$ cat config.mk
export PLATFORM = asap7
export DESIGN_NAME = writeback_stage
export DESIGN_NICKNAME = d
export VERILOG_FILES = /design/src/rtl/writeback_stage.sv
export SDC_FILE = /design/constraint.sdc
export NUM_CORES = 1
export LEC_CHECK = 0
export ABC_AREA = 1
export BUFFER_PORTS_ARGS = -buffer_cell BUFx2_ASAP7_75t_R
export CELL_PAD_IN_SITES_DETAIL_PLACEMENT = 0
export CELL_PAD_IN_SITES_GLOBAL_PLACEMENT = 1
export CORE_MARGIN = 0.75
export CORE_UTILIZATION = 40
export CORNER = TC
export CTS_CLUSTER_DIAMETER = 30
export DETAILED_ROUTE_END_ITERATION = 7
export GPL_TIMING_DRIVEN = 0
export PLACE_DENSITY_LB_ADDON = 0.1
export SETUP_SLACK_MARGIN = 50.0
export SLEW_MARGIN = 25
export SYNTH_ARGS = -nofsm -noshare
export SYNTH_HDL_FRONTEND = slang
export SYNTH_SLANG_ARGS = --single-unit
$ cat constraint.sdc
# times in ps, capacitances in fF
create_clock -name clk -period 410 [get_ports clk]
set_input_delay 20.5 -clock clk [delete_from_list [all_inputs] [get_ports clk]]
set_output_delay 20.5 -clock clk [all_outputs]
set_load 0.5 [all_outputs]
$ cat src/rtl/writeback_stage.sv
// Writeback stage of the RV32I pipeline: formats load data, drives the
// base-register write port, stalls while a load's ack is outstanding and
// counts retired instructions.

`ifndef OPCODE_WIDTH
`define OPCODE_WIDTH 11
`endif
`ifndef LOAD
`define LOAD 0
`endif
`ifndef STORE
`define STORE 1
`endif

module writeback_stage #(
    parameter int OPCODE_W  = `OPCODE_WIDTH,
    parameter int INSTRET_W = 64
) (
    input  logic                 clk,
    input  logic                 rst,
    input  logic [2:0]           memory_funct3,
    input  logic [OPCODE_W-1:0]  memory_opcode_type,
    input  logic                 memory_rd_wr_en,
    input  logic [4:0]           memory_rd,
    input  logic [31:0]          memory_rd_wr_data,
    input  logic [1:0]           memory_addr_lsb,
    input  logic                 main_memory_wb_ack,
    input  logic [31:0]          main_memory_wb_rd_data,
    input  logic                 clk_en,
    input  logic                 stall,
    input  logic                 flush,
    output logic                 rf_wr_en,
    output logic [4:0]           rf_wr_addr,
    output logic [31:0]          rf_wr_data,
    output logic                 retire,
    output logic [INSTRET_W-1:0] instret,
    output logic                 next_stall
);

    typedef enum logic [1:0] {RUN, WAIT_ACK, DRAIN} state_t;

    state_t                 state, state_nx;
    logic                   buf_valid;
    logic [31:0]            buf_data;
    logic [INSTRET_W-1:0]   instret_q;

    logic                   valid, is_load;
    logic                   complete, use_buf, ack_used, kill_buf, stall_req;
    logic [31:0]            load_word;
    logic                   unused_opcode;

    assign valid         = clk_en & ~flush;
    assign is_load       = memory_opcode_type[`LOAD];
    assign unused_opcode = ^memory_opcode_type;

    function automatic logic [31:0] load_fmt(input logic [2:0]  f3,
                                             input logic [1:0]  lsb,
                                             input logic [31:0] d);
        logic [7:0]  b;
        logic [15:0] h;
        case (lsb)
            2'd0:    b = d[7:0];
            2'd1:    b = d[15:8];
            2'd2:    b = d[23:16];
            default: b = d[31:24];
        endcase
        h = lsb[1] ? d[31:16] : d[15:0];
        case (f3)
            3'b000:  load_fmt = {{24{b[7]}}, b};
            3'b100:  load_fmt = {24'd0, b};
            3'b001:  load_fmt = {{16{h[15]}}, h};
            3'b101:  load_fmt = {16'd0, h};
            3'b010:  load_fmt = d;
            default: load_fmt = '0;
        endcase
    endfunction

    // Completion, ack ownership and next-state decision for the current instruction
    always_comb begin
        state_nx  = state;
        complete  = 1'b0;
        use_buf   = 1'b0;
        ack_used  = 1'b0;
        kill_buf  = 1'b0;
        stall_req = 1'b0;
        case (state)
            RUN: begin
                if (valid && is_load) begin
                    if (buf_valid || main_memory_wb_ack) begin
                        if (!stall) begin
                            complete = 1'b1;
                            use_buf  = buf_valid;
                            ack_used = ~buf_valid;
                        end
                    end else begin
                        stall_req = 1'b1;
                        if (!stall) state_nx = WAIT_ACK;
                    end
                end else if (valid && !stall) begin
                    complete = 1'b1;
                end
            end
            WAIT_ACK: begin
                // Killed while waiting: data already here (or arriving now)
                // belongs to the dead load; otherwise drain the future ack.
                if (!valid) begin
                    ack_used = main_memory_wb_ack;
                    kill_buf = 1'b1;
                    state_nx = (main_memory_wb_ack || buf_valid) ? RUN : DRAIN;
                end else if (buf_valid || main_memory_wb_ack) begin
                    if (!stall) begin
                        complete = 1'b1;
                        use_buf  = buf_valid;
                        ack_used = ~buf_valid;
                        state_nx = RUN;
                    end
                end else begin
                    stall_req = 1'b1;
                end
            end
            DRAIN: begin
                stall_req = valid & is_load;
                if (main_memory_wb_ack) begin
                    ack_used = 1'b1;
                    state_nx = (valid && is_load) ? WAIT_ACK : RUN;
                end
                if (valid && !is_load && !stall) complete = 1'b1;
            end
            default: state_nx = RUN;
        endcase
    end

    assign load_word  = use_buf ? buf_data : main_memory_wb_rd_data;
    assign retire     = ~rst & complete;
    assign rf_wr_en   = retire & memory_rd_wr_en & (|memory_rd);
    assign rf_wr_addr = memory_rd;
    assign rf_wr_data = is_load ? load_fmt(memory_funct3, memory_addr_lsb, load_word)
                                : memory_rd_wr_data;
    assign next_stall = ~rst & stall_req;
    assign instret    = instret_q;

    // State, early-ack buffer and retired-instruction counter
    always_ff @(posedge clk or posedge rst) begin
        if (rst) begin
            state     <= RUN;
            buf_valid <= 1'b0;
            buf_data  <= '0;
            instret_q <= '0;
        end else begin
            state <= state_nx;
            if (main_memory_wb_ack && !ack_used) begin
                buf_valid <= 1'b1;
                buf_data  <= main_memory_wb_rd_data;
            end else if (use_buf || kill_buf) begin
                buf_valid <= 1'b0;
            end
            if (complete) instret_q <= instret_q + 1'b1;
        end
    end

endmodule

$ cat asap7_excerpts/config.mk
# Some lines of asap7/config.mk
# A value set with ?= is a default, which the design's own settings replace.
export DONT_USE_CELLS          = *x1p*_ASAP7* *xp*_ASAP7*
export DONT_USE_CELLS          += SDF* ICG*
export IO_PLACER_H             ?= M4
export IO_PLACER_V             ?= M5
export MIN_ROUTING_LAYER       ?= M2
export MIN_CLK_ROUTING_LAYER   ?= M4
export MAX_ROUTING_LAYER       ?= M7
$ cat asap7_excerpts/tech.lef
# Some lines of asap7/lef/asap7_tech_1x_201209.lef
LAYER M1
  TYPE ROUTING ;
  DIRECTION VERTICAL ;
  PITCH 0.036 ;
  WIDTH 0.018 ;
END M1
LAYER M2
  TYPE ROUTING ;
  DIRECTION HORIZONTAL ;
  WIDTH 0.018 ;
  PITCH 0.045 0.036 ;
END M2
LAYER M3
  TYPE ROUTING ;
  DIRECTION VERTICAL ;
  PITCH 0.036 ;
  WIDTH 0.018 ;
END M3
LAYER M4
  TYPE ROUTING ;
  DIRECTION HORIZONTAL ;
  PITCH 0.048 ;
  WIDTH 0.024 ;
END M4
LAYER M5
  TYPE ROUTING ;
  DIRECTION VERTICAL ;
  PITCH 0.048 ;
  WIDTH 0.024 ;
END M5
LAYER M6
  TYPE ROUTING ;
  DIRECTION HORIZONTAL ;
  PITCH 0.064 ;
  WIDTH 0.032 ;
END M6
LAYER M7
  TYPE ROUTING ;
  DIRECTION VERTICAL ;
  PITCH 0.064 ;
  WIDTH 0.032 ;
  TYPE ROUTING ;
  DIRECTION VERTICAL ;
END M7
# Some lines of asap7/lef/asap7sc7p5t_28_R_1x_220121a.lef
SITE asap7sc7p5t
  CLASS CORE ;
  SIZE 0.054 BY 0.270 ;
END asap7sc7p5t
$ cat asap7_excerpts/setRC.tcl
# Some lines of asap7/setRC.tcl
# kohm/um and fF/um, for estimates until the routed wires are extracted.
set_layer_rc -layer M2 -resistance 4.62311E-02 -capacitance 1.84542E-01
set_layer_rc -layer M3 -resistance 3.63251E-02 -capacitance 1.53955E-01
set_layer_rc -layer M4 -resistance 2.03083E-02 -capacitance 1.89434E-01
set_layer_rc -layer M5 -resistance 1.93005E-02 -capacitance 1.71593E-01
set_layer_rc -layer M6 -resistance 1.18619E-02 -capacitance 1.76146E-01
set_layer_rc -layer M7 -resistance 1.25311E-02 -capacitance 1.47030E-01
set_wire_rc -signal -resistance 3.23151E-02 -capacitance 1.73323E-01
set_wire_rc -clock -resistance 5.13971E-02 -capacitance 1.44549E-01
$ cat asap7_excerpts/cells.lib
/* Excerpt of the cell library that the flow read, with its values unchanged. It holds, for a
   selection of cell families, the type with the most total area after synthesis of the first run.
   It also covers part of the worst setup path after layout of the first run. Some of that path's
   arcs have their delay table, with only the index points near the path's slews and loads. The
   other tables are samples, cut to their first index points. Units and nominal conditions, the same
   in each file, are given once. Other cells, attributes and tables are omitted. */
/* asap7/lib/NLDM/asap7sc7p5t_AO_RVT_TT_nldm_211120.lib.gz */
library (asap7sc7p5t_AO_RVT_TT_nldm_211120) {
  delay_model : table_lookup;
  capacitive_load_unit (1,ff);
  leakage_power_unit : "1pW";
  time_unit : "1ps";
  voltage_unit : "1V";
  input_threshold_pct_fall : 50;
  input_threshold_pct_rise : 50;
  nom_temperature : 25;
  nom_voltage : 0.7;
  output_threshold_pct_fall : 50;
  output_threshold_pct_rise : 50;
  slew_lower_threshold_pct_fall : 10;
  slew_lower_threshold_pct_rise : 10;
  slew_upper_threshold_pct_fall : 90;
  slew_upper_threshold_pct_rise : 90;
  operating_conditions (PVT_0P7V_25C) {
    process : 1;
    temperature : 25;
    voltage : 0.7;
  }
  cell (AOI21x1_ASAP7_75t_R) {
    area : 0.11664;
    leakage_power () {
      value : 126.959;
    }
    pin (Y) {
      direction : output;
      function : "(!A1 * !B) + (!A2 * !B)";
    }
    pin (A1) {
      direction : input;
      capacitance : 1.11252;
      rise_capacitance : 1.09883;
      fall_capacitance : 1.11252;
    }
    pin (A2) {
      direction : input;
      capacitance : 0.963289;
      rise_capacitance : 0.963289;
      fall_capacitance : 0.962465;
    }
    pin (B) {
      direction : input;
      capacitance : 1.13437;
      rise_capacitance : 1.13437;
      fall_capacitance : 1.1324;
    }
  }
}
/* asap7/lib/NLDM/asap7sc7p5t_INVBUF_RVT_TT_nldm_220122.lib.gz */
library (asap7sc7p5t_INVBUF_RVT_TT_nldm_211120) {
  lu_table_template (delay_template_7x7_x1) {
    variable_1 : input_net_transition;
    variable_2 : total_output_net_capacitance;
  }
  cell (BUFx3_ASAP7_75t_R) {
    area : 0.08748;
    pin (Y) {
      direction : output;
      function : "A";
      timing () {
        related_pin : "A";
        timing_sense : positive_unate;
        timing_type : combinational;
        cell_fall (delay_template_7x7_x1) {
          index_1 ("10, 20");
          index_2 ("1.44, 2.88");
          values ( \
            "18.3329, 20.5664", \
            "22.0225, 24.2364" \
          );
        }
      }
    }
    pin (A) {
      direction : input;
      capacitance : 0.62959;
      rise_capacitance : 0.62959;
      fall_capacitance : 0.629566;
    }
  }
}
/* asap7/lib/NLDM/asap7sc7p5t_OA_RVT_TT_nldm_211120.lib.gz */
library (asap7sc7p5t_OA_RVT_TT_nldm_211120) {
  lu_table_template (delay_template_7x7_x1) {
    variable_1 : input_net_transition;
    variable_2 : total_output_net_capacitance;
  }
  cell (OAI21x1_ASAP7_75t_R) {
    area : 0.11664;
    pin (Y) {
      direction : output;
      function : "(!A1 * !A2) + (!B)";
      timing () {
        related_pin : "A1";
        timing_sense : negative_unate;
        timing_type : combinational;
        cell_fall (delay_template_7x7_x1) {
          index_1 ("20, 40");
          index_2 ("0.72, 1.44, 2.88");
          values ( \
            "10.4612, 12.9974, 17.48", \
            "12.9795, 16.0822, 21.3603" \
          );
        }
      }
    }
    pin (A1) {
      direction : input;
      capacitance : 1.1124;
      rise_capacitance : 1.1124;
      fall_capacitance : 1.09705;
    }
    pin (A2) {
      direction : input;
      capacitance : 0.952497;
      rise_capacitance : 0.952497;
      fall_capacitance : 0.952422;
    }
    pin (B) {
      direction : input;
      capacitance : 1.25069;
      rise_capacitance : 1.24855;
      fall_capacitance : 1.25069;
    }
  }
}
/* asap7/lib/NLDM/asap7sc7p5t_SEQ_RVT_TT_nldm_220123.lib */
library (asap7sc7p5t_SEQ_RVT_TT_nldm_220123) {
  lu_table_template (delay_template_7x7) {
    variable_1 : input_net_transition;
    variable_2 : total_output_net_capacitance;
  }
  power_lut_template (passive_power_template_7x1) {
    variable_1 : input_transition_time;
  }
  cell (DFFASRHQNx1_ASAP7_75t_R) {
    area : 0.37908;
    leakage_power () {
      value : 288.555;
    }
    pin (QN) {
      direction : output;
      function : "IQN";
      timing () {
        related_pin : "CLK";
        timing_sense : non_unate;
        timing_type : rising_edge;
        cell_fall (delay_template_7x7) {
          index_1 ("10, 20, 40");
          index_2 ("1.44, 2.88");
          values ( \
            "59.8579, 68.9454", \
            "63.2169, 72.3062", \
            "68.8819, 77.9739" \
          );
        }
      }
    }
    pin (CLK) {
      direction : input;
      capacitance : 0.462899;
      rise_capacitance : 0.462899;
      fall_capacitance : 0.461096;
      internal_power () {
        when : "(!D * !RESETN * !SETN * !QN)";
        rise_power (passive_power_template_7x1) {
          index_1 ("5, 10, 20");
          values ( \
            "0.267014, 0.264108, 0.259228" \
          );
        }
      }
    }
    pin (D) {
      direction : input;
      capacitance : 0.561679;
      rise_capacitance : 0.561679;
      fall_capacitance : 0.558755;
    }
    pin (RESETN) {
      direction : input;
      capacitance : 0.73979;
      rise_capacitance : 0.73979;
      fall_capacitance : 0.737324;
    }
    pin (SETN) {
      direction : input;
      capacitance : 1.07945;
      rise_capacitance : 1.07724;
      fall_capacitance : 1.07945;
    }
    ff (IQN,IQNN) {
      clear : "!SETN";
      clocked_on : "CLK";
      next_state : "!D";
      preset : "!RESETN";
    }
  }
}
/* asap7/lib/NLDM/asap7sc7p5t_SIMPLE_RVT_TT_nldm_211120.lib.gz */
library (asap7sc7p5t_SIMPLE_RVT_TT_nldm_211120) {
  lu_table_template (delay_template_7x7_x1) {
    variable_1 : input_net_transition;
    variable_2 : total_output_net_capacitance;
  }
  cell (NAND2x1_ASAP7_75t_R) {
    area : 0.08748;
    leakage_power () {
      value : 91.2355;
    }
    pin (Y) {
      direction : output;
      function : "(!A) + (!B)";
    }
    pin (A) {
      direction : input;
      capacitance : 0.990183;
      rise_capacitance : 0.990183;
      fall_capacitance : 0.953971;
    }
    pin (B) {
      direction : input;
      capacitance : 0.990331;
      rise_capacitance : 0.988843;
      fall_capacitance : 0.990331;
    }
  }
  cell (NAND2x2_ASAP7_75t_R) {
    area : 0.1458;
    pin (Y) {
      direction : output;
      function : "(!A) + (!B)";
      timing () {
        related_pin : "A";
        timing_sense : negative_unate;
        timing_type : combinational;
        cell_rise (delay_template_7x7_x1) {
          index_1 ("10, 20, 40");
          index_2 ("5.76, 11.52");
          values ( \
            "20.89, 32.3737", \
            "24.5359, 36.0475", \
            "32.0861, 43.7188" \
          );
        }
      }
    }
    pin (A) {
      direction : input;
      capacitance : 1.92205;
      rise_capacitance : 1.92205;
      fall_capacitance : 1.84754;
    }
    pin (B) {
      direction : input;
      capacitance : 2.03952;
      rise_capacitance : 2.03814;
      fall_capacitance : 2.03952;
    }
  }
  cell (NOR2x1_ASAP7_75t_R) {
    area : 0.08748;
    leakage_power () {
      value : 82.0628;
    }
    pin (Y) {
      direction : output;
      function : "(!A * !B)";
      timing () {
        related_pin : "B";
        timing_sense : negative_unate;
        timing_type : combinational;
        cell_fall (delay_template_7x7_x1) {
          index_1 ("10, 20, 40, 80");
          index_2 ("0.72, 1.44, 2.88, 5.76");
          values ( \
            "9.06089, 11.5417, 16.4448, 25.7787", \
            "11.6821, 14.8341, 19.867, 29.299", \
            "15.2783, 19.5744, 26.2043, 36.3938", \
            "20.1884, 25.9605, 35.1044, 48.7026" \
          );
        }
      }
    }
    pin (A) {
      direction : input;
      capacitance : 1.00136;
      rise_capacitance : 0.963743;
      fall_capacitance : 1.00136;
    }
    pin (B) {
      direction : input;
      capacitance : 1.01718;
      rise_capacitance : 1.01718;
      fall_capacitance : 1.01471;
    }
  }
}
# [Use of the excerpt's cells after synthesis of the first run]
[synth_cells_by_type] cell_type="DFFASRHQNx1" count=99 area_um2=37.529
[synth_cells_by_type] cell_type="NOR2x1" count=194 area_um2=16.971
[synth_cells_by_type] cell_type="NAND2x1" count=128 area_um2=11.197
[synth_cells_by_type] cell_type="AOI21x1" count=86 area_um2=10.031
[synth_cells_by_type] cell_type="OAI21x1" count=75 area_um2=8.748
[synth_cells_by_type] cell_type="NAND2x2" count=5 area_um2=0.729
[synth_cells_by_type] cell_type="BUFx3" count=6 area_um2=0.525
[synth_cells_by_type] cell_type="other types (28)" count=386 area_um2=37.850
[synth_cells_by_type] cell_type="total" count=979 area_um2=123.580

# [Cell delays on the worst setup path of the routed design of the first run]
# Extracted parasitics: loads include the wires, and delays are computed at the effective capacitance, not at the whole load.
[layout_launch] path_type="register to output" launch_clock_arrival_ps=67.3
[layout_path_arcs] cell_type="DFFASRHQNx1" pins="CLK -> QN" edges="rise -> fall" wire_delay_in_ps=0.0 in_slew_ps=29.6 fanout=2 load_cap_fF=1.88 cell_delay_ps=68.7
[layout_path_arcs] cell_type="NAND2x1" pins="B -> Y" edges="fall -> rise" wire_delay_in_ps=0.2 in_slew_ps=31.6 fanout=1 load_cap_fF=2.36 cell_delay_ps=24.2
[layout_path_arcs] cell_type="NOR2x2" pins="B -> Y" edges="rise -> fall" wire_delay_in_ps=0.4 in_slew_ps=30.7 fanout=4 load_cap_fF=5.86 cell_delay_ps=23.1
[layout_path_arcs] cell_type="NAND2x2" pins="A -> Y" edges="fall -> rise" wire_delay_in_ps=0.8 in_slew_ps=30.5 fanout=5 load_cap_fF=6.39 cell_delay_ps=29.3
[layout_path_arcs] cell_type="NOR2x1" pins="B -> Y" edges="rise -> fall" wire_delay_in_ps=1.4 in_slew_ps=38.9 fanout=2 load_cap_fF=2.35 cell_delay_ps=23.4
[layout_path_arcs] cell_type="NOR2x1" pins="A -> Y" edges="fall -> rise" wire_delay_in_ps=0.1 in_slew_ps=25.7 fanout=2 load_cap_fF=1.98 cell_delay_ps=20.0
[layout_path_arcs] cell_type="OAI21x1" pins="A1 -> Y" edges="rise -> fall" wire_delay_in_ps=0.2 in_slew_ps=23.6 fanout=2 load_cap_fF=2.24 cell_delay_ps=16.0
[layout_path_arcs] cell_type="OAI21x1" pins="A1 -> Y" edges="fall -> rise" wire_delay_in_ps=0.4 in_slew_ps=21.9 fanout=5 load_cap_fF=4.97 cell_delay_ps=32.1
[layout_path_arcs] cell_type="BUFx3" pins="A -> Y" edges="rise -> rise" wire_delay_in_ps=0.9 in_slew_ps=51.9 fanout=5 load_cap_fF=6.03 cell_delay_ps=34.7
[layout_path_arcs] cell_type="AOI21x1" pins="A2 -> Y" edges="rise -> fall" wire_delay_in_ps=0.5 in_slew_ps=23.1 fanout=1 load_cap_fF=0.70 cell_delay_ps=11.3
[layout_path_arcs] cell_type="BUFx3" pins="A -> Y" edges="fall -> fall" wire_delay_in_ps=0.1 in_slew_ps=14.2 fanout=1 load_cap_fF=0.73 cell_delay_ps=18.8
[layout_capture] arrival_time_ps=373.8 required_time_ps=389.5 slack_ps=15.7

==> results of run 1 <==
==> metal layers <==
layer  wire length [um]  GRT usage [%]  up-vias
M5                   70           2.31        0
M2                 1250           24.3     5450
M3                 1680           23.5      436
M1                    -              -     3852
M6                    0              0        0
M4                  215           2.06       84
M7                    0              0        -
==> stage by stage <==
stage | TNS (ps) | instance area, um^2 | power [W] | std cells | util [%]
finish | 0 | 160 | 0.000997 | 1519 | 52.7
global route | -6.52 | 160 | 0.00104 | 1519 | 52.7
CTS | 0 | 157 | 0.000982 | 1506 | 51.9
detailed placement | 0 | 146 | 0.000769 | 1390 | 48.1
global placement | 0 | 145 | 0.000765 | 1388 | 47.8
floorplan | 0 | 128 | 0.000670 | 1077 | -
==> power by group through the flow <==
stage / Combinational [W] / Clock [W] / Sequential [W]
after floorplan: 0.000296 / 0 / 0.000374
after global placement: 0.000382 / 0 / 0.000383
after detailed placement: 0.000386 / 0 / 0.000383
after CTS: 0.000432 / 0.000170 / 0.000379
after global routing: 0.000474 / 0.000179 / 0.000384
final: 0.000450 / 0.000168 / 0.000379
==> registers in the layout, indices dropped and copies added (netlist names) <==
name,count
state,2
instret,64
buf_valid,1
buf_data,32
==> critical path, delay by kind of cell, from the launching register on <==
family                 cells  cell delay [ps]
AOI/OAI and AO/OA          3               59
buffers and inverters      2               53
DFF                        1               69
and+or+nand+nor            5              120
==> cell families after synthesis <==
kind of cell,after synthesis,synth area share (%)
simple gates,455,35.6
compound gates,223,19.8
flops,99,30.4
other cells,1,0.0354
buf+inv,143,6.68
xor+xnor,58,7.55
==> synthesized netlist by cell type, drive strengths merged <==
cell / count
AND2: 29
AND3: 23
AND4: 17
AO21: 50
AO32: 2
AOI21: 86
BUF: 39
DFFASRHQN: 99
INV: 104
NAND2: 133
NAND3: 23
NOR2: 204
NOR3: 15
OA21: 7
OA211: 2
OA22: 1
OAI21: 75
OR2: 1
OR3: 4
OR4: 4
OR5: 2
TIEHI: 1
XOR2: 58
==> path summary, 6_finish.rpt <==
path,start,to,slack (ps),cells after the start
max reg2reg,state[1],instret[50],59,12
min reg2reg,instret[3],instret[3],72,1
max,state[1],rf_wr_data[20],16,10
max in group asynchronous,rst,buf_data[4],314,5
min,rst,instret[15],4,4
min in group clk,main_memory_wb_rd_data[25],buf_data[25],5,4
==> timing repair <==
item / 4_1_cts / 5_1_grt
hold endpoints to repair: 60 / 2
cloned: 4 / 0
resized for setup: 42 / 49
hold buffers: 70 / 2
setup buffers: 27 / 11
setup endpoints to repair: 55 / 34
pin swaps: 39 / 22
==> cells in the final DEF, fill, tap and decap left out, types with 2 or more instances in the layout <==
cell type,count
XOR2x2,56
BUFx6f,16
OA211x2,2
OR4x1,4
INVx4,2
NOR2x2,22
OAI21x1,75
NAND2x2,15
AND2x2,28
BUFx2,246
BUFx3,63
INVx3,3
TIEHIx1,99
AO32x1,2
AOI21x1,86
NOR3x1,15
AND4x1,17
AND3x1,22
NAND2x1,119
NAND3x1,22
OA21x2,7
BUFx12f,5
BUFx8,2
OR5x1,2
NOR2x1,182
AO21x1,50
DFFASRHQNx1,99
BUFx4,9
OR3x1,4
BUFx4f,5
INVx1,98
BUFx5,2
XOR2x1,2
==> cell type report <==
type	count	area [um^2]	share of cell area, %
buffer	39	4.43	2.77
clock buffer	14	1.62	1.01
clock inverter	1	0.0729	0.0456
inverter	104	4.78	2.99
multi-input combinational	737	79.2	49.6
sequential	99	37.5	23.5
tap	128	3.73	2.34
tie	99	4.33	2.71
timing repair buffer	298	24.1	15.1
==> summary.md, run 1 <==
| Metric | Value |
|---|---|
| Status | `complete, no violations` |
| Final setup vio count | `0` |
| CTS Buf Count | `9` |
| Max Transition Viols Final | `0` |
| Largest net degree at the start of global routing | `42` |
| Vias in the first global route | `9315` |
| Tot GR Track Use | `10.8%` |
| Unrepaired setup endpoints after global routing | `yes` |
| N_diodes | `0` |
| GP Congestion | `0.565` |
| Leakage Power | `124 nW` |
| Min cycle time layout | `394 ps` |
| Setup ws final | `15.7 ps` |
| Switching power | `0.000406 W` |
| Crit end category | `primary output` |
| Count of state elements after synthesis | `99` |
| Core area | `303 um^2` |
| Critical path class | `reg2out` |
| Die ar. | `364 um^2` |
| Die height | `19.1 um` |
| Slew @ Worst Pin | `91.1 ps` |
| Reg power frac | `38.0%` |
| Delay of the slowest critical-path stage | `69 ps` |
| Yosys warnings | `1` |
| Net Sw Frac | `40.8%` |
| Area contributors post-synth | `DFFASRHQNx1 30%, NOR2x1 14%, NAND2x1 9.1%` |
| Syn_area_per_cell | `0.126 um^2` |
| Sequential element share of the synthesized area | `30.4%` |
| Logic gate share of total power | `45.1%` |
| Gr ovfl total | `0` |
| Worst Setup Start Kind | `flop` |
| Starting Density | `40.7%` |
| Detailed placement HPWL | `2540 um` |
| VDD IR max | `2.19 mV` |
| Final period util | `96.2%` |
| CTS sink cnt | `99` |
| Slew headroom | `71.5%` |
| WL/cell | `2.11 um` |
| Area Overhead vs Synth | `29.3%` |
| Distinct cells, synth | `35` |
| Internal Power | `0.000590 W` |
| Max cap viols | `0` |
| Drc violations | `0` |
| WHS | `4.36 ps` |
| Area leader, netlist | `DFFASRHQNx1` |
| Area share of the largest cell type after synthesis | `30.4%` |
| Clk_skew | `5.44 ps` |
| DR pass1 iterations | `4` |
| Num rows | `64` |
| Clk pwr share | `16.8%` |
| Share of cells above drive strength 1 | `35.4%` |
| Cells after Synth | `979` |
| Worst min-delay path class | `in2async` |
| IO Pins | `196` |
| Worst Path Arrival | `374 ps` |
| # nets final | `1479` |
| H-tree levels | `3` |
| Clk slew on worst S/H paths | `30 ps` |
| Pre-CTS WS | `26.9 ps` |
| Vias | `9822` |
| CTS tree | `built` |
| Clock latency on the worst-skew pair | `68 ps` |
| CP Cell Sequence | `NAND2x1 > NOR2x2 > NAND2x2 > NOR2x1 > NOR2x1 > OAI21x1 > OAI21x1 > BUFx3 > AOI21x1 > BUFx3` |
| Max Clk Rate | `2540 MHz` |
| Power per cell area | `6240 nW/um^2` |
| Fin. Hold Viols | `0` |
| Die width | `19.1 um` |
| Root buf cell | `BUFx4` |
| Via density | `6.47` |
| Worst path slowest cell | `DFFASRHQNx1` |
| WP data required | `390 ps` |
| Clock Path Buffers | `2` |
| First-pass GRT wire length | `4900 um` |
| DRT Wirelength | `3210 um` |
| 1st-iter DRT viols | `149` |
| Cell area after synthesis | `124 um^2` |
| Number of fill cells in the layout | `1803` |
| Peak fanout along the critical path | `5` |
| Post-route antenna net violation count | `0` |
| Number of port buffers | `183` |
(Power assumes the default switching activity.)
==> run 2, diff against run 1 <==
--- a/config.mk
+++ b/config.mk
@@ -14,7 +14,6 @@
 export CORNER = TC
 export CTS_CLUSTER_DIAMETER = 30
 export DETAILED_ROUTE_END_ITERATION = 7
-export GPL_TIMING_DRIVEN = 0
 export PLACE_DENSITY_LB_ADDON = 0.1
 export SETUP_SLACK_MARGIN = 50.0
 export SLEW_MARGIN = 25
==> summary.md, run 2 (synthesis gave the netlist of run 1 again) <==
| Metric | Value |
|---|---|
| IO Pins | `196` |
| Root buf cell | `BUFx4` |
| Share of cells above drive strength 1 | `34.6%` |
| Post-layout util | `52.5%` |
| Setup ws final | `-0.695 ps` |
| Slew @ Worst Pin | `173 ps` |
| Clk slew on worst S/H paths | `34 ps` |
| Vias in the first global route | `9227` |
| Peak fanout along the critical path | `6` |
| Tot GR Track Use | `10.3%` |
| Final period util | `100%` |
| CTS tree | `built` |
| Reg2reg path depth | `11` |
| Area Overhead vs Synth | `28.8%` |
| Detailed placement HPWL | `2270 um` |
| Max reg flops | `64` |
| CTS Buf Count | `9` |
| Die ar. | `364 um^2` |
| Worst setup startpoint | `state[1]` |
| R2R Path End | `instret[41]` |
| # nets final | `1473` |
| 1st-iter DRT viols | `120` |
| Worst hold path cell count | `4` |
| CTS sink cnt | `99` |
| Gr ovfl total | `0` |
| Die width | `19.1 um` |
| Max cap viols | `0` |
| Placed Cells incl. Taps | `1367` |
| Status | `finished, violations left` |
| First-pass GRT wire length | `4750 um` |
| Critical path class | `reg2out` |
| Starting Density | `40.7%` |
| Commonest non-fill, non-tap cells in the layout | `239 x BUFx2, 188 x NOR2x1, 120 x NAND2x1, 99 x DFFASRHQNx1, 99 x TIEHIx1` |
| Slew headroom | `46.0%` |
| DRT Wirelength | `3070 um` |
| Crit end category | `primary output` |
| CP Cell Sequence | `BUFx3 > INVx3 > NOR2x2 > NAND2x2 > BUFx6f > OA21x2 > OAI21x1 > AOI21x1 > OAI21x1 > BUFx4f > AOI21x1 > BUFx3` |
| Failing checks | `negative setup slack` |
| Worst Setup Start Kind | `flop` |
| Leakage Power | `123 nW` |
| Worst reg-to-reg setup slack | `61 ps` |
| Layout Cells excl Fill | `1513` |
| Die height | `19.1 um` |
| Max Clk Rate | `2430 MHz` |
| Core area | `303 um^2` |
| Post-route antenna net violation count | `0` |
| WP data required | `390 ps` |
| Clk_skew | `6.84 ps` |
| Vias | `9648` |
| Clock Path Buffers | `2` |
| RR Startpoint | `state[1]` |
| Worst Path Arrival | `390 ps` |
| Largest net degree at the start of global routing | `67` |
| N_diodes | `0` |
| Drc violations | `0` |
| CP endpoint | `rf_wr_data[20]` |
| GP Congestion | `0.555` |
| Worst path slowest cell | `DFFASRHQNx1` |
| Min cycle time layout | `411 ps` |
| Delay of the slowest critical-path stage | `75 ps` |
| Most common cell after layout, fill and taps aside | `BUFx2` |
| Clock latency on the worst-skew pair | `72 ps` |
| Number of port buffers | `185` |
| WL/cell | `2.03 um` |
| Unrepaired setup endpoints after global routing | `yes` |
| Final setup vio count | `3` |
| Via density | `6.38` |
| VDD IR max | `1.90 mV` |
| Power per cell area | `6250 nW/um^2` |
| Max Transition Viols Final | `0` |
| H-tree levels | `3` |
| Fin. Hold Viols | `0` |
| Worst min-delay path class | `in2reg` |
| DR pass1 iterations | `4` |
| Num rows | `64` |
-- run 2: power by group --
| group | total [W] | switching (W) | leakage (nW) | internal [W] |
|---|---|---|---|---|
| clock network | 0.000177 | 0.000108 | 2.21 | 0.0000683 |
| registers | 0.000374 | 0.0000672 | 16.7 | 0.000307 |
| logic | 0.000444 | 0.000234 | 104 | 0.000210 |
| total | 0.000995 | 0.000410 | 123 | 0.000585 |
-- run 2: repair_timing --
action / in CTS / in global routing
setup buffers: 25 / 11
pin swaps: 29 / 29
endpoints found under the setup margin: 36 / 41
hold buffers: 78 / 8
endpoints found under the hold margin: 67 / 8
resized for setup: 80 / 16
cloned: 7 / 2
-- run 2: worst max-delay path, delay by kind of cell, from the launching register on --
| kind | cells | cell delay [ps] |
|---|---|---|
| AO/OA/AOI/OAI | 5 | 104 |
| AND/OR/NAND/NOR | 2 | 24 |
| flip-flops | 1 | 75 |
| buffers and inverters | 5 | 112 |
-- run 2: through the flow --
stage	power [W]	TNS [ps]	hold WS [ps]	instance area, um^2	worst slack [ps]
floorplan	0.000670	0	28.4	128	79.4
global placement	0.000752	0	46.4	143	48.5
detailed placement	0.000754	0	46.7	143	47.3
CTS	0.000990	0	0.159	157	0.313
global route	0.00104	-309	0.0559	159	-15.6
finish	0.000995	-0.898	3.37	159	-0.695
-- run 2: layer usage --
metal	wire [um]	global-route usage, %
M2	1210	22.8
M7	0	0
M4	199	2.87
M6	0	0
M5	60	1.74
M3	1600	22.5
-- run 2: layout make-up --
type                    count  area [um^2]
fillers                  1818          144
multi-input cells         737         79.4
flip-flops and latches     99         37.5
repair buffers            331         27.5
inverters                 104         4.77
tie cells                  99         4.33
well taps                 128         3.73
clock buffers              12         1.40
clock inverters             3        0.569
-- run 2: worst min-delay path by stage --
| stage | start | end | slack, ps |
|---|---|---|---|
| global route | main_memory_wb_rd_data[13] | buf_data[13] | 0.06 |
| finish | flush | state[0] | 3 |
| detailed placement | main_memory_wb_rd_data[6] | buf_data[6] | 47 |
| global placement | main_memory_wb_rd_data[4] | buf_data[4] | 46 |
| floorplan | main_memory_wb_rd_data[26] | buf_data[26] | 28 |
| CTS | clk_en | state[1] | 0.2 |
==> run 3, diff against run 2 <==
--- a/config.mk
+++ b/config.mk
@@ -16,6 +16,7 @@
 export DETAILED_ROUTE_END_ITERATION = 7
 export PLACE_DENSITY_LB_ADDON = 0.1
 export SETUP_SLACK_MARGIN = 50.0
+export SKIP_CTS_REPAIR_TIMING = 1
 export SLEW_MARGIN = 25
 export SYNTH_ARGS = -nofsm -noshare
 export SYNTH_HDL_FRONTEND = slang
==> summary.md, run 3 (synthesis gave the netlist of run 1 again) <==
| Metric | Value |
|---|---|
| Status | `finished, violations left` |
| Worst min-delay path class | `in2reg` |
| WHS | `3.95 ps` |
| Dpl cell area | `143 um^2` |
| Die width | `19.1 um` |
| Post-route antenna net violation count | `0` |
| Max reg flops | `64` |
| H-tree levels | `3` |
| Final period util | `105%` |
| Clock latency on the worst-skew pair | `72 ps` |
| CTS Buf Count | `9` |
| RR Startpoint | `state[1]` |
| WL/cell | `2.00 um` |
| Number of port buffers | `185` |
| Max Clk Rate | `2330 MHz` |
| N_diodes | `0` |
| Critical path class | `reg2out` |
| Area Overhead vs Synth | `28.6%` |
| DRT Wirelength | `3010 um` |
| Vias | `9507` |
| Slew @ Worst Pin | `208 ps` |
| Worst Path Arrival | `408 ps` |
| Share of cells above drive strength 1 | `34.6%` |
| Unrepaired setup endpoints after global routing | `yes` |
| Core area | `303 um^2` |
| 1st-iter DRT viols | `129` |
| Root buf cell | `BUFx4` |
| Leakage Power | `123 nW` |
| CTS tree | `built` |
| Detailed placement HPWL | `2270 um` |
| Die height | `19.1 um` |
| Num rows | `64` |
| Worst reg-to-reg setup slack | `56 ps` |
| Clk_skew | `6.11 ps` |
| Gr ovfl total | `0` |
| Most common cell after layout, fill and taps aside | `BUFx2` |
| Fin. Hold Viols | `0` |
| Slew headroom | `34.9%` |
| VDD IR max | `1.98 mV` |
| Via density | `6.30` |
| GP Congestion | `0.555` |
| Tot GR Track Use | `9.68%` |
| CP endpoint | `rf_wr_data[22]` |
| R2R Path End | `instret[50]` |
| Largest net degree at the start of global routing | `67` |
| Setup ws final | `-18.9 ps` |
| Max cap viols | `0` |
| Final instance area | `159 um^2` |
| Clk slew on worst S/H paths | `33 ps` |
| First-pass GRT wire length | `4440 um` |
| Pre-CTS WS | `47.3 ps` |
| Peak fanout along the critical path | `7` |
| # nets final | `1469` |
| WP data required | `390 ps` |
| DR pass1 iterations | `4` |
| Commonest non-fill, non-tap cells in the layout | `249 x BUFx2, 184 x NOR2x1, 122 x NAND2x1, 99 x DFFASRHQNx1, 99 x TIEHIx1` |
| CTS sink cnt | `99` |
| Die ar. | `364 um^2` |
| Vias in the first global route | `8513` |
| Starting Density | `40.7%` |
| Worst Setup Start Kind | `flop` |
| Drc violations | `0` |
| Reg2reg path depth | `12` |
| Failing checks | `negative setup slack` |
| Clock Path Buffers | `2` |
| Power per cell area | `6120 nW/um^2` |
| Min cycle time layout | `429 ps` |
| Crit end category | `primary output` |
| Final setup vio count | `29` |
| IO Pins | `196` |
| Max Transition Viols Final | `0` |
| Worst setup startpoint | `state[1]` |
-- run 3: changes by cell type in the layout (fill, tap and decap cells not counted), moves of 2 or more --
cell	previous run	this run
BUFx2	239	249
BUFx3	67	58
NOR2x1	188	184
NOR2x2	16	20
BUFx6f	16	13
NAND2x2	14	11
NAND2x1	120	122
-- run 3: worst min-delay path by stage --
stage                                from      endpoint  slack, ps  cells after the start
3_3_place_gp    main_memory_wb_rd_data[4]   buf_data[4]         46                      2
4_1_cts         main_memory_wb_rd_data[6]   buf_data[6]        -37                      2
6_report                            flush      state[0]          4                      4
3_5_place_dp    main_memory_wb_rd_data[6]   buf_data[6]         47                      2
5_1_grt        main_memory_wb_rd_data[17]  buf_data[17]       -0.6                      4
2_1_floorplan  main_memory_wb_rd_data[26]  buf_data[26]         28                      1
-- run 3: routing by layer --
layer / global-route usage [%] / routed length, um / part of all wire, %
M4: 3.18 / 202 / 6.7
M3: 20.2 / 1560 / 52
M6: 0 / 0 / 0
M2: 21.6 / 1200 / 40
M5: 1.97 / 60 / 2.0
M7: 0 / 0 / 0
-- run 3: worst max-delay path: stages, from the launching register on --
cell,delay (ps)
DFFASRHQNx1,84
NAND2x1,29
NOR2x2,18
NAND2x2,27
BUFx3,26
NOR2x2,12
OAI21x1,20
AOI21x1,18
OAI21x1,34
BUFx4f,34
AOI21x1,11
BUFx2,20
-- run 3: cell type report --
type / instances / area (um^2)
tie cells: 99 / 4.33
clock inverters: 3 / 0.569
multi-input cells: 736 / 79.5
flip-flops and latches: 99 / 37.5
clock buffers: 12 / 1.40
inverters: 104 / 4.81
repair buffers: 328 / 27.0
fillers: 1784 / 144
well taps: 128 / 3.73
-- run 3: metrics by stage --
| stage | instances | power, W | util (%) | setup TNS [ps] |
|---|---|---|---|---|
| 5_1_grt | 1509 | 0.00101 | 52.4 | -922 |
| 6_report | 1509 | 0.000972 | 52.4 | -382 |
| 4_1_cts | 1382 | 0.000928 | 47.9 | -921 |
| 3_3_place_gp | 1367 | 0.000752 | 47.3 | 0 |
| 3_5_place_dp | 1367 | 0.000754 | 47.3 | 0 |
| 2_1_floorplan | 1077 | 0.000670 | - | 0 |
-- run 3: power breakdown --
| part | internal [W] | total [W] | switching (W) |
|---|---|---|---|
| registers | 0.000307 | 0.000378 | 0.0000706 |
| logic | 0.000193 | 0.000418 | 0.000225 |
| clock network | 0.0000683 | 0.000176 | 0.000108 |
| total | 0.000568 | 0.000972 | 0.000403 |
